==> config.mk <==
export PLATFORM = ihp-sg13g2
export DESIGN_NAME = fp_cmp_issue_buffer
export DESIGN_NICKNAME = d
export VERILOG_FILES = /design/src/rtl/fp_cmp_issue_buffer.sv
export SDC_FILE = /design/constraint.sdc
export NUM_CORES = 1
export LEC_CHECK = 0
export ABC_AREA = 1
export BUFFER_PORTS_ARGS = -buffer_cell sg13g2_buf_2
export CORE_ASPECT_RATIO = 0.8
export CORE_MARGIN = 24
export CORE_UTILIZATION = 45
export CTS_CLUSTER_DIAMETER = 120
export DETAILED_ROUTE_END_ITERATION = 12
export HOLD_SLACK_MARGIN = 0.05
export PLACE_DENSITY = 0.74
export SLEW_MARGIN = 5
export SYNTH_ARGS = -nofsm -noshare
export SYNTH_HDL_FRONTEND = slang
export SYNTH_SLANG_ARGS = --single-unit
export TNS_END_PERCENT = 100
==> constraint.sdc <==
create_clock -name clock -period 2.23 [get_ports clock]
set_input_delay 0.1115 -clock clock [delete_from_list [all_inputs] [get_ports clock]]
set_output_delay 0.1115 -clock clock [all_outputs]
set_load 0.05 [all_outputs]
==> src/rtl/fp_cmp_issue_buffer.sv <==
// fp_cmp_issue_buffer: credit-based issue into a fixed-latency FP comparator
// with an in-order result FIFO and predicate evaluation on capture.
module fp_cmp_issue_buffer #(
  parameter int TAG_W       = 4,
  parameter int DEPTH       = 8,
  parameter int CMP_LATENCY = 3,
  parameter int TOKEN_W     = TAG_W + 4
) (
  input  logic               clock,
  input  logic               reset,
  input  logic               req_valid,
  output logic               req_ready,
  input  logic [31:0]        req_a,
  input  logic [31:0]        req_b,
  input  logic [2:0]         req_op,
  input  logic [TAG_W-1:0]   req_tag,
  output logic [TOKEN_W-1:0] cmp_go,
  output logic [31:0]        cmp_a,
  output logic [31:0]        cmp_b,
  input  logic [TOKEN_W-1:0] cmp_done,
  input  logic [2:0]         cmp_flags,
  output logic               resp_valid,
  input  logic               resp_ready,
  output logic               resp_bool,
  output logic [2:0]         resp_flags,
  output logic [TAG_W-1:0]   resp_tag,
  output logic               overflow
);
  localparam int PW = (DEPTH > 1) ? $clog2(DEPTH) : 1;
  localparam int CW = $clog2(DEPTH + 1);
  localparam int DW = (CMP_LATENCY > 0) ? $clog2(CMP_LATENCY + 1) : 1;
  localparam logic [CW-1:0] C_DEPTH = CW'(DEPTH);
  localparam logic [PW-1:0] P_LAST  = PW'(DEPTH - 1);
  localparam logic [DW-1:0] D_INIT  = DW'(CMP_LATENCY);

  logic [DEPTH-1:0][2:0]       r_flags;
  logic [DEPTH-1:0][TAG_W-1:0] r_tag;
  logic [DEPTH-1:0]            r_bool;
  logic [PW-1:0]               r_wr;
  logic [PW-1:0]               r_rd;
  logic [CW-1:0]               r_cnt;
  logic [CW-1:0]               r_used;
  logic [DW-1:0]               r_drain;
  logic                        r_ovf;

  logic             w_fire;
  logic             w_pop;
  logic             w_wr;
  logic             w_full;
  logic             w_push;
  logic             w_unord;
  logic             w_pred;
  logic [2:0]       w_op;
  logic [TAG_W-1:0] w_tag;

  assign req_ready = (r_drain == '0) && (r_used < C_DEPTH);
  assign w_fire    = req_valid && req_ready;
  assign cmp_go    = w_fire ? {req_tag, req_op, 1'b1} : '0;
  assign cmp_a     = req_a;
  assign cmp_b     = req_b;

  assign resp_valid = (r_cnt != '0);
  assign resp_flags = r_flags[r_rd];
  assign resp_tag   = r_tag[r_rd];
  assign resp_bool  = r_bool[r_rd];
  assign overflow   = r_ovf;

  // Returning tokens are ignored until stale pipeline contents have drained.
  assign w_pop  = resp_valid && resp_ready;
  assign w_wr   = cmp_done[0] && (r_drain == '0);
  assign w_full = (r_cnt == C_DEPTH);
  assign w_push = w_wr && (!w_full || w_pop);
  assign w_op   = cmp_done[3:1];
  assign w_tag  = cmp_done[TOKEN_W-1:4];

  always_comb begin
    w_unord = (cmp_flags == 3'b000);
    w_pred  = 1'b0;
    case (w_op)
      3'd0:    w_pred = cmp_flags[1];
      3'd1:    w_pred = !cmp_flags[1];
      3'd2:    w_pred = cmp_flags[0];
      3'd3:    w_pred = cmp_flags[0] | cmp_flags[1];
      3'd4:    w_pred = cmp_flags[2];
      3'd5:    w_pred = cmp_flags[2] | cmp_flags[1];
      3'd6:    w_pred = !w_unord;
      default: w_pred = w_unord;
    endcase
  end

  always_ff @(posedge clock or posedge reset) begin
    if (reset) begin
      r_flags <= '0;
      r_tag   <= '0;
      r_bool  <= '0;
      r_wr    <= '0;
      r_rd    <= '0;
      r_cnt   <= '0;
      r_used  <= '0;
      r_drain <= D_INIT;
      r_ovf   <= 1'b0;
    end else begin
      if (r_drain != '0)
        r_drain <= r_drain - 1'b1;
      if (w_fire && !w_pop)
        r_used <= r_used + 1'b1;
      else if (!w_fire && w_pop)
        r_used <= r_used - 1'b1;
      if (w_push) begin
        r_flags[r_wr] <= cmp_flags;
        r_tag[r_wr]   <= w_tag;
        r_bool[r_wr]  <= w_pred;
        r_wr <= (r_wr == P_LAST) ? '0 : r_wr + 1'b1;
      end
      if (w_pop)
        r_rd <= (r_rd == P_LAST) ? '0 : r_rd + 1'b1;
      if (w_push && !w_pop)
        r_cnt <= r_cnt + 1'b1;
      else if (!w_push && w_pop)
        r_cnt <= r_cnt - 1'b1;
      if (w_wr && w_full && !w_pop)
        r_ovf <= 1'b1;
    end
  end
endmodule

Word-level counts from Yosys, hierarchy flattened

Cells that the tools add are included.

Bits in registers: 81
Latch bits: 0
Memory bits (writable): 0
ROM bits: 0
Output and inout bits: 83
Memories kept: 0

$add $sub $neg: 7
Multipliers: 0
Divide/modulo/power cells: 0
Magnitude comparators: 4
Eq/ne operators: 9
Shift-type cells: 0
Mux-type cells: 23
Bitwise operators: 2
Reductions and logical operators: 26

Operator list:

| operator                                                   | number |
|---|---|
| bitwise mux 32 bit                                         | 1 |
| bitwise mux 24 bit                                         | 1 |
| two-way mux 4 bit                                          | 6 |
| equality test 3 bit, second input constant                 | 5 |
| binary-select mux 4 bit (select 3 bit)                     | 1 |
| demux 4 bit (select 3 bit)                                 | 1 |
| logical AND 1 bit                                          | 12 |
| two-way mux 3 bit                                          | 4 |
| binary-select mux 3 bit (select 3 bit)                     | 1 |
| demux 3 bit (select 3 bit)                                 | 1 |
| adder 4 x 1 -> 4 bit, second input constant                | 2 |
| bitwise mux 8 bit                                          | 1 |
| less-than comparator 3 x 4 -> 1 bit, second input constant | 2 |
| two-way mux 8 bit                                          | 1 |
| subtractor 4 x 1 -> 4 bit, second input constant           | 2 |
| case mux 1 bit (7 select lines)                            | 1 |
| adder 3 x 1 -> 3 bit, second input constant                | 2 |
| equality test 3 x 2 -> 1 bit, second input constant        | 2 |
| zero test 1 bit                                            | 6 |
| zero test 3 bit                                            | 2 |
| nonzero test 2 bit                                         | 3 |
| equality test 4 bit, second input constant                 | 1 |
| less-than comparator 4 bit, second input constant          | 1 |
| nonzero test 4 bit                                         | 1 |
| 9 further kinds                                            | 11 |

Depth between registers and ports, before layout

Gate-level depths: netlist of run 1.

Depth after elaboration: 8
Gate-level depth with buffers: 11

Worst setup path after synthesis of run 1

No wires, ideal clock.

Kind: register -> register
Start: register r_cnt[0]
End: register r_cnt[3]
Library setup time: 118 ps
Data arrival time: 1387 ps
Data required time: 2112 ps
Setup slack: 725 ps
Stages on the path, launching flop included: 11
Path buffers: 0
Cell sequence: dfrbpq_1 nor2_2 nand3_1 nand2_2 nand3_1 a21oi_2 nand2_2 nand3_1 nand2_1 nor2b_1 nor2b_2

Cells in the longest elaborated chain, start to end: 7
Elaborated cells between the ends (all ways): 15
Classes of those cells: add/sub: 2; eq/ne: 1; mux: 2; reduce/logical: 10

RTL lines:

| item                                | RTL line | source |
|---|---|---|
| from (decl)                         | 41       | `logic [CW-1:0] r_cnt;` |
| from (signal assigned)              | 118      | `r_cnt <= r_cnt + 1'b1;` |
| from (signal assigned)              | 120      | `r_cnt <= r_cnt - 1'b1;` |
| nonzero test 4 bit (*)              | 62       | `assign resp_valid = (r_cnt != '0);` |
| net resp_valid                      | 22       | `output logic resp_valid,` |
| logical AND 1 bit (*)               | 69       | `assign w_pop = resp_valid && resp_ready;` |
| logical OR 1 bit                    | 72       | `assign w_push = w_wr && (!w_full \|\| w_pop);` |
| logical AND 1 bit                   | 72       |  |
| zero test 1 bit                     | 119      | `else if (!w_push && w_pop)` |
| logical AND 1 bit                   | 119      |  |
| nonzero test 2 bit (no source line) | n/a      |  |

The timed path passes the listed nets; every way through them passes the cells marked *. The select of a mux whose other input is x is not followed.
A chain may end at the register's enable or synchronous reset.

Worst setup path after layout of run 1

Start: register r_rd[1]
End: output port resp_flags[2]

Cells in the longest elaborated chain, start to end: 2

RTL lines:

| item                                    | RTL line | source |
|---|---|---|
| from (decl)                             | 40       | `logic [PW-1:0] r_rd;` |
| from (signal assigned)                  | 116      | `r_rd <= (r_rd == P_LAST) ? '0 : r_rd + 1'b1;` |
| binary-select mux 3 bit (select 3 bit)  | 63       | `assign resp_flags = r_flags[r_rd];` |
| two-way mux 3 bit (not written as such) | 63       |  |
| to (decl)                               | 25       | `output logic [2:0] resp_flags,` |

No other way between the ends. The select of a mux whose other input is x is not followed.

==> results of run 1 <==
## power by group through the flow
stage | combinational, mW | clock (mW) | sequential, mW
after global routing | 2.05 | 1.65 | 3.20
final | 1.85 | 1.57 | 3.14
after global placement | 1.78 | 0 | 3.15
after detailed placement | 1.84 | 0 | 3.16
after CTS | 1.86 | 1.59 | 3.14
after floorplan | 1.52 | 0 | 3.07
## per-layer routing
metal / track usage, % / up-vias
Metal5: 0 / -
Metal4: 0.470 / 0
Metal3: 9.42 / 137
Metal2: 15.5 / 1613
Metal1: - / 1682
## worst max path at each step
stage	end	depth (start not counted)
6_report	resp_flags[2]	7
5_1_grt	resp_flags[2]	7
4_1_cts	resp_flags[2]	7
3_5_place_dp	r_tag[9]	8
3_3_place_gp	r_tag[10]	8
2_1_floorplan	overflow	1
## flip-flops by register name, summed over array words and instances (netlist names), 2 cells and up
register	flops
r_bool	8
r_cnt	4
r_drain	2
r_flags	24
r_rd	3
r_tag	32
r_used	4
r_wr	3
## cells by family after synthesis
kind of cell / Yosys count / synth area share, %
buffers and inverters: 125 / 12.0
muxes: 10 / 2.39
DFF: 81 / 51.8
AOI/OAI and AO/OA: 120 / 15.7
xor gates and xnor gates: 11 / 2.08
and+or+nand+nor: 144 / 16.0
## critical path, delay by kind of cell (launching register included)
kind	cells	cell delay [ps]
AO/OA/AOI/OAI	3	310
flip-flops	1	260
buffers and inverters	3	490
AND/OR/NAND/NOR	1	200
## placed cells by master, fill, tap and decap left out, types with 6 or more instances in the layout
master,netlist,routed
buf_1,72,39
nor2_1,28,28
nor2_2,6,6
dfrbpq_1,81,81
inv_1,39,54
buf_16,0,16
nand2_1,55,55
nand2_2,14,14
a22oi_1,10,10
nand2b_1,9,9
buf_2,5,41
xnor2_1,9,9
nand3_1,12,12
a21oi_1,36,36
a221oi_1,12,12
o21ai_1,54,54
mux2_1,9,9
nor2b_1,10,10
## layout make-up
| class | instances | area [µm²] | area share, % |
|---|---|---|---|
| Sequential cell | 81 | 3970 | 46.6 |
| Multi-Input combinational cell | 285 | 2780 | 32.6 |
| Clock buffer | 17 | 749 | 8.79 |
| Timing Repair Buffer | 83 | 704 | 8.26 |
| Inverter | 42 | 238 | 2.79 |
| Clock inverter | 15 | 81.6 | 0.958 |
==> results.sh, run 1 <==
export IMPL_outcome="complete, but fails checks"
export IMPL_violations="max-fanout violations"
export IMPL_clkLatencyLatePin_ps=290
export IMPL_dp_hpwl_um=10700
export IMPL_synth_most_common_cell="dfrbpq_1"
export IMPL_grt_max_degree=17
export IMPL_clkPwrFrac_pct=23.9
export IMPL_hold_viol=0
export IMPL_dr_pass1_iters=4
export IMPL_worst_setup_path_type="flop to output pin"
export IMPL_cts_buffer_depth=2
export IMPL_cts_made_buffers=17
export IMPL_ys_ff_latch=81
export IMPL_synthDistinctLibCells=31
export IMPL_layout_setup_ws_ps=554
export IMPL_seq_power_share_pct=47.9
export IMPL_route_metal4_wl_um=664
export IMPL_post_cts_setup_buffer_count=0
export IMPL_ys_seq_area_share_pct=51.8
export IMPL_dpl_worst_slack_ps=728
export IMPL_min_from="cmp_done[0]"
export IMPL_fin_tns_setup_ps=0
export IMPL_vias=3432
export IMPL_wl_per_cell_um=26.8
export IMPL_rsz0062_at_grt="false"
export IMPL_setup_violations=0
export IMPL_drc_errors=0
export IMPL_grt_ovfl_total=0
export IMPL_clkTransAtPathRegs_ps=30
export IMPL_grt_pass1_wl_um=22200
export IMPL_peakVddDrop_mv=7.62
export IMPL_fin_area_um2=8520
export IMPL_slew_limit_headroom_pct=83.3
export IMPL_critPathLaunchType="flop"
export IMPL_start_util_pct=46.3
export IMPL_swShare_pct=29.5
export IMPL_cp_startpoint="r_rd[1]"
export IMPL_core_area_um2=16500
export IMPL_r2r_setup_slack_ps=700
export IMPL_crit_path_cell_trace="inv_1 -> nor2_1 -> buf_1 -> a22oi_1 -> a21o_1 -> o21ai_1 -> buf_2"
export IMPL_comb_power_share_pct=28.2
export IMPL_min_to="overflow"
export IMPL_p_per_area_nw_per_um2=771
export IMPL_r2r_start="r_drain[1]"
export IMPL_area_growth_pct=11.1
export IMPL_syn_inst=491
export IMPL_post_route_period_util_pct=75.2
export IMPL_skew_ps=3.98
export IMPL_tritoncts="built"
export IMPL_path_max_fanout=7
export IMPL_layout_drive_gt1_share_pct=17.4
export IMPL_cts_hold_buf=3
export IMPL_slew_violations=0
export IMPL_layout_cells_non_filler=523
export IMPL_htreeDepth=4
export IMPL_dp_cells=488
export IMPL_dr_first_iter_drc_count=194
export IMPL_wl_um=14000
export IMPL_cts_sinks=81
export IMPL_routed_via_density=6.56
export IMPL_insertedDiodeCount=0
export IMPL_p_total_mw=6.57
export IMPL_gp_congestion=0.486
export IMPL_power_leakage_nw=558
export IMPL_nets=596
export IMPL_r2r_cells=8
export IMPL_yosys_area_top_type="dfrbpq_1"
export IMPL_die_y_um=165
export IMPL_end_kind="output pin"
export IMPL_ys_warn_count=1
export IMPL_port_buffers=40
export IMPL_hold_slack_ps=102
export IMPL_tightest_slew_ps=418
export IMPL_syn_nets=577
export IMPL_grt_pass1_vias=3392
export IMPL_fin_util_pct=51.5
export IMPL_maxCapViolCount=0
export IMPL_metal3_wirelength_um=6020
export IMPL_critPathRequiredTime_ps=2120
export IMPL_max_freq_ghz=0.597
export IMPL_io_pins=169
export IMPL_drv_fanout=1
export IMPL_row_count=30
export IMPL_hold_class="input pin to flop"
export IMPL_clock_root_buffer="buf_8"
export IMPL_die_area_um2=32000
export IMPL_p_int_mw=4.63
export IMPL_top_layer_used="Metal4"
export IMPL_crit_slowest_cell="dfrbpq_1"
export IMPL_whs_path_depth=3
export IMPL_ant_nets=0
export IMPL_ys_flop_type="dfrbpq_1"
export IMPL_antenna_found_initial=0
export IMPL_grt_use_total_pct=6.16
export IMPL_synth_top_area_share_pct=51.8
export IMPL_tap_cells=0
export IMPL_synth_area_leaders="dfrbpq_1 (52%), buf_1 (6.8%), o21ai_1 (6.4%)"
export IMPL_n_fill_cell=923
export IMPL_avgSynthCellArea_um2=15.6
export IMPL_p_switching_mw=1.94
export IMPL_max_stage_delay_ps=260
export IMPL_placed_cell_area_um2=7640
export IMPL_finalCriticalPeriod_ps=1680
export IMPL_reg2reg_to="r_tag[11]"
export IMPL_syn_cell_area_um2=7670
export IMPL_cp_arrival_ps=1560
export IMPL_die_w_um=194
export IMPL_synth_top_cells_by_count="dfrbpq_1 (81), buf_1 (72), nand2_1 (55), o21ai_1 (54), inv_1 (39)"
export IMPL_cts_resized=0
export IMPL_wl_metal2_um=7320
Power figures use the tool's default switching activity.
==> run 2: changes to the inputs <==
clock period = 1.7 ns   (was 2.23 ns; I/O delays follow)
==> results.sh, run 2 (same netlist as run 1, synthesis figures left out) <==
export IMPL_critPathLaunchType="flop"
export IMPL_n_fill_cell=915
export IMPL_slew_violations=0
export IMPL_tap_cells=0
export IMPL_outcome="complete, but fails checks"
export IMPL_dr_pass1_iters=4
export IMPL_die_area_um2=32000
export IMPL_hold_viol=0
export IMPL_clock_root_buffer="buf_8"
export IMPL_p_per_area_nw_per_um2=1010
export IMPL_placed_cell_area_um2=7660
export IMPL_final_common_cell="dfrbpq_1"
export IMPL_io_pins=169
export IMPL_r2r_cells=9
export IMPL_setup_violations=0
export IMPL_metal3_wirelength_um=6210
export IMPL_r2r_setup_slack_ps=290
export IMPL_dp_hpwl_um=11000
export IMPL_nets=598
export IMPL_area_growth_pct=11.5
export IMPL_maxCapViolCount=0
export IMPL_gp_congestion=0.483
export IMPL_die_y_um=165
export IMPL_end_kind="output pin"
export IMPL_grt_ovfl_total=0
export IMPL_critPathRequiredTime_ps=1620
export IMPL_row_count=30
export IMPL_wl_per_cell_um=27.8
export IMPL_largest_reg_flops=32
export IMPL_rsz0062_at_grt="false"
export IMPL_grt_use_total_pct=6.40
export IMPL_core_area_um2=16500
export IMPL_wl_um=14600
export IMPL_ant_nets=0
export IMPL_route_metal4_wl_um=633
export IMPL_drc_errors=0
export IMPL_use_metal4_pct=0.470
export IMPL_insertedDiodeCount=0
export IMPL_reg2reg_to="r_tag[24]"
export IMPL_grt_pass1_wl_um=23100
export IMPL_tritoncts="built"
export IMPL_grt_max_degree=17
export IMPL_slew_limit_headroom_pct=84.5
export IMPL_routed_via_density=6.48
export IMPL_layout_cells_non_filler=525
export IMPL_hold_class="input pin to flop"
export IMPL_layout_drive_gt1_share_pct=18.3
export IMPL_r2r_start="r_cnt[0]"
export IMPL_min_to="r_flags[8]"
export IMPL_skew_ps=5.95
export IMPL_wl_metal2_um=7760
export IMPL_max_freq_ghz=0.661
export IMPL_fin_area_um2=8550
export IMPL_min_from="cmp_flags[2]"
export IMPL_die_w_um=194
export IMPL_htreeDepth=4
export IMPL_post_cts_setup_buffer_count=0
export IMPL_cts_buffer_depth=2
export IMPL_start_util_pct=46.3
export IMPL_port_buffers=40
export IMPL_finalCriticalPeriod_ps=1510
export IMPL_layout_common_cells="dfrbpq_1 (80), nand2_1 (55), o21ai_1 (54), inv_1 (53), buf_2 (43)"
export IMPL_peakVddDrop_mv=14.6
export IMPL_cp_arrival_ps=1430
export IMPL_violations="max-fanout violations"
export IMPL_metal3_usage_pct=9.75
export IMPL_busiest_layer="Metal2"
export IMPL_regMostFlops="r_tag"
export IMPL_tightest_slew_ps=388
export IMPL_cts_sinks=81
export IMPL_dr_first_iter_drc_count=164
export IMPL_register_area_um2=3970
export IMPL_power_leakage_nw=558
export IMPL_path_max_fanout=7
export IMPL_fin_tns_setup_ps=0
export IMPL_worst_setup_path_type="flop to output pin"
export IMPL_antenna_found_initial=0
export IMPL_clkLatencyLatePin_ps=290
export IMPL_top_regs="r_tag x32, r_flags x24, r_bool x8"
export IMPL_multi_input_area_um2=2780
export IMPL_vias=3403
export IMPL_post_route_period_util_pct=89.0
export IMPL_fin_util_pct=51.7
export IMPL_whs_path_depth=3
export IMPL_use_metal2_pct=16.2
export IMPL_clkTransAtPathRegs_ps=30
export IMPL_cts_made_buffers=17
export IMPL_drv_fanout=1
export IMPL_dp_cells=490
export IMPL_grt_pass1_vias=3545
==> run 2: how the worst max path moves through the flow <==
stage	start	end	slack (ps)	cells after the start
final	r_rd[1]	resp_flags[1]	190	6
after global routing	r_rd[0]	resp_flags[1]	80	6
after global placement	r_rd[1]	resp_flags[2]	250	7
after CTS	r_rd[1]	resp_flags[1]	70	6
after floorplan	reset	overflow	3	1
after detailed placement	r_rd[1]	resp_flags[1]	240	6
==> run 2: through the flow <==
stage	setup slack [ps]	power (mW)	hold WS [ps]
final	188	8.67	68.7
after global routing	75.8	9.08	68.4
after CTS	65.4	8.69	64.8
after detailed placement	238	6.58	170
after global placement	248	6.48	170
after floorplan	2.52	6.02	178
==> run 2: routing by layer <==
| metal | share of wire [%] | vias to the layer above |
|---|---|---|
| Metal5 | 0 | - |
| Metal1 | - | 1684 |
| Metal3 | 43 | 131 |
| Metal2 | 53 | 1588 |
| Metal4 | 4.3 | 0 |
==> run 2: where the power goes <==
part	total (mW)	switching, mW	internal [mW]
combinational	2.48	1.60	0.888
clock	2.06	0.623	1.43
sequential	4.13	0.370	3.76
==> run 2: final cells by class <==
type                            count  area share [%]
Multi-Input combinational cell    285            32.6
Sequential cell                    81            46.4
Timing Repair Buffer               85            8.45
Clock inverter                     15           0.955
Inverter                           42            2.84
Clock buffer                       17            8.76
==> run 2: worst max-delay path, stage by stage (launching register included) <==
cell,delay [ps]
dfrbpq_2,260
nand2_1,100
inv_1,140
buf_1,180
a221oi_1,120
a22oi_1,160
buf_2,190
==> run 2: timing repair <==
item                                   CTS  global route
gates resized for setup                  2             2
hold buffers                             3             0
setup endpoints to repair                7             5
endpoints found under the hold margin    3             0
==> run 3: changes to the inputs <==
clock period = 1.57 ns   (was 1.7 ns; I/O delays follow)
==> results.sh, run 3 (same netlist as run 1, synthesis figures left out) <==
export IMPL_wl_metal2_um=7660
export IMPL_slew_violations=0
export IMPL_grt_pass1_wl_um=22300
export IMPL_wl_per_cell_um=27.3
export IMPL_drv_fanout=1
export IMPL_antenna_found_initial=0
export IMPL_die_w_um=194
export IMPL_violations="max-fanout violations"
export IMPL_crit_slowest_cell="dfrbpq_1"
export IMPL_regMostFlops="r_tag"
export IMPL_peakVddDrop_mv=11.5
export IMPL_layout_setup_ws_ps=120
export IMPL_critPathRequiredTime_ps=1490
export IMPL_metal3_wirelength_um=6280
export IMPL_cp_arrival_ps=1370
export IMPL_dr_first_iter_drc_count=195
export IMPL_largest_reg_flops=32
export IMPL_rsz0062_at_grt="false"
export IMPL_cts_made_buffers=17
export IMPL_die_area_um2=32000
export IMPL_max_freq_ghz=0.690
export IMPL_post_cts_setup_buffer_count=0
export IMPL_tightest_slew_ps=350
export IMPL_slew_limit_headroom_pct=86.0
export IMPL_grt_ovfl_total=0
export IMPL_max_stage_delay_ps=190
export IMPL_drc_errors=0
export IMPL_maxCapViolCount=0
export IMPL_insertedDiodeCount=0
export IMPL_row_count=30
export IMPL_worst_setup_path_type="flop to output pin"
export IMPL_critPathLaunchType="flop"
export IMPL_layout_common_cells="dfrbpq_1 (81), nand2_1 (55), o21ai_1 (54), inv_1 (52), buf_2 (45)"
export IMPL_hold_class="input pin to flop"
export IMPL_start_util_pct=46.3
export IMPL_port_buffers=40
export IMPL_path_max_fanout=8
export IMPL_fin_tns_setup_ps=0
export IMPL_layout_drive_gt1_share_pct=18.9
export IMPL_hold_viol=0
export IMPL_htreeDepth=4
export IMPL_p_per_area_nw_per_um2=1100
export IMPL_ant_nets=0
export IMPL_crit_path_cell_trace="inv_1 -> buf_2 -> buf_2 -> o21ai_1 -> a21oi_1 -> a221oi_1 -> o21ai_1 -> buf_2"
export IMPL_post_route_period_util_pct=92.3
export IMPL_dpl_worst_slack_ps=228
export IMPL_cts_buffer_depth=2
export IMPL_clkTransAtPathRegs_ps=30
export IMPL_critPathBufInv=4
export IMPL_clock_root_buffer="buf_8"
export IMPL_nets=603
export IMPL_io_pins=169
export IMPL_tritoncts="built"
export IMPL_end_kind="output pin"
export IMPL_setup_violations=0
export IMPL_grt_max_degree=17
export IMPL_top_regs="r_tag x32, r_flags x24, r_bool x8"
export IMPL_dp_hpwl_um=10800
export IMPL_finalCriticalPeriod_ps=1450
export IMPL_core_area_um2=16500
export IMPL_routed_via_density=6.39
export IMPL_cts_sinks=81
export IMPL_fin_area_um2=8630
export IMPL_clkLatencyLatePin_ps=300
export IMPL_vias=3389
export IMPL_final_common_cell="dfrbpq_1"
export IMPL_tap_cells=0
export IMPL_crit_top_cell="buf_2"
export IMPL_critical_path_top_delay_family="buffers and inverters"
export IMPL_wl_um=14500
export IMPL_skew_ps=9.72
export IMPL_route_metal4_wl_um=520
export IMPL_power_leakage_nw=559
export IMPL_p_total_mw=9.45
export IMPL_die_y_um=165
export IMPL_grt_pass1_vias=3491
export IMPL_top_layer_used="Metal4"
export IMPL_outcome="complete, but fails checks"
export IMPL_area_growth_pct=12.5
export IMPL_grt_use_total_pct=6.22
export IMPL_dr_pass1_iters=4
export IMPL_placed_cell_area_um2=7720
export IMPL_gp_congestion=0.503
-- run 3: where the power goes --
group	internal [mW]	switching [mW]	total (mW)
combinational	1.01	1.73	2.74
sequential	4.07	0.390	4.46
clock	1.55	0.697	2.25
total	6.64	2.82	9.45
-- run 3: layer usage --
layer   global-route usage [%]  vias up
Metal2                    15.4     1587
Metal1                       -     1697
Metal5                       0        -
Metal3                    9.63      105
Metal4                   0.598        0
-- run 3: final timing paths --
path | start | slack [ps] | cells after the start | to
worst max-delay path | r_rd[1] | 120 | 8 | resp_flags[2]
worst min-delay path | cmp_done[0] | 70 | 3 | overflow
worst max register to register | r_cnt[0] | 220 | 11 | r_flags[9]
worst min register to register | overflow | 280 | 1 | overflow
max in group asynchronous | reset | 630 | 5 | r_tag[0]
min in group asynchronous | reset | 390 | 3 | r_cnt[1]
-- run 3: final cells by class --
class	instances	area (µm²)
fillers	905	7920
flip-flops and latches	81	3970
multi-input cells	285	2780
repair buffers	90	804
clock buffers	17	749
inverters	42	241
clock inverters	15	81.6
-- run 3: per-stage QoR --
step	utilization (%)	std cells	hold slack, ps
after floorplan	-	491	171
after global placement	46.7	494	157
after detailed placement	46.7	494	157
after CTS	52.1	530	64.2
after global routing	52.1	530	69.7
final	52.1	530	71.3
-- run 3: what timing repair did --
item | 4_1_cts | 5_1_grt
setup endpoints to repair | 0 | 2
endpoints found under the hold margin | 4 | 0
gates resized for setup | 0 | 3
hold buffers | 4 | 0
-- run 3: worst register-to-register path, stage by stage, from the launching register on --
cell and delay, ps:
dfrbpq_1 240, nor2_2 70, nand2_1 50, nor2b_2 40, nor2b_2 130, nand2_2 130
inv_4 50, nand2_2 60, nor2_2 150, buf_2 190, nor2_1 50, a21oi_1 60
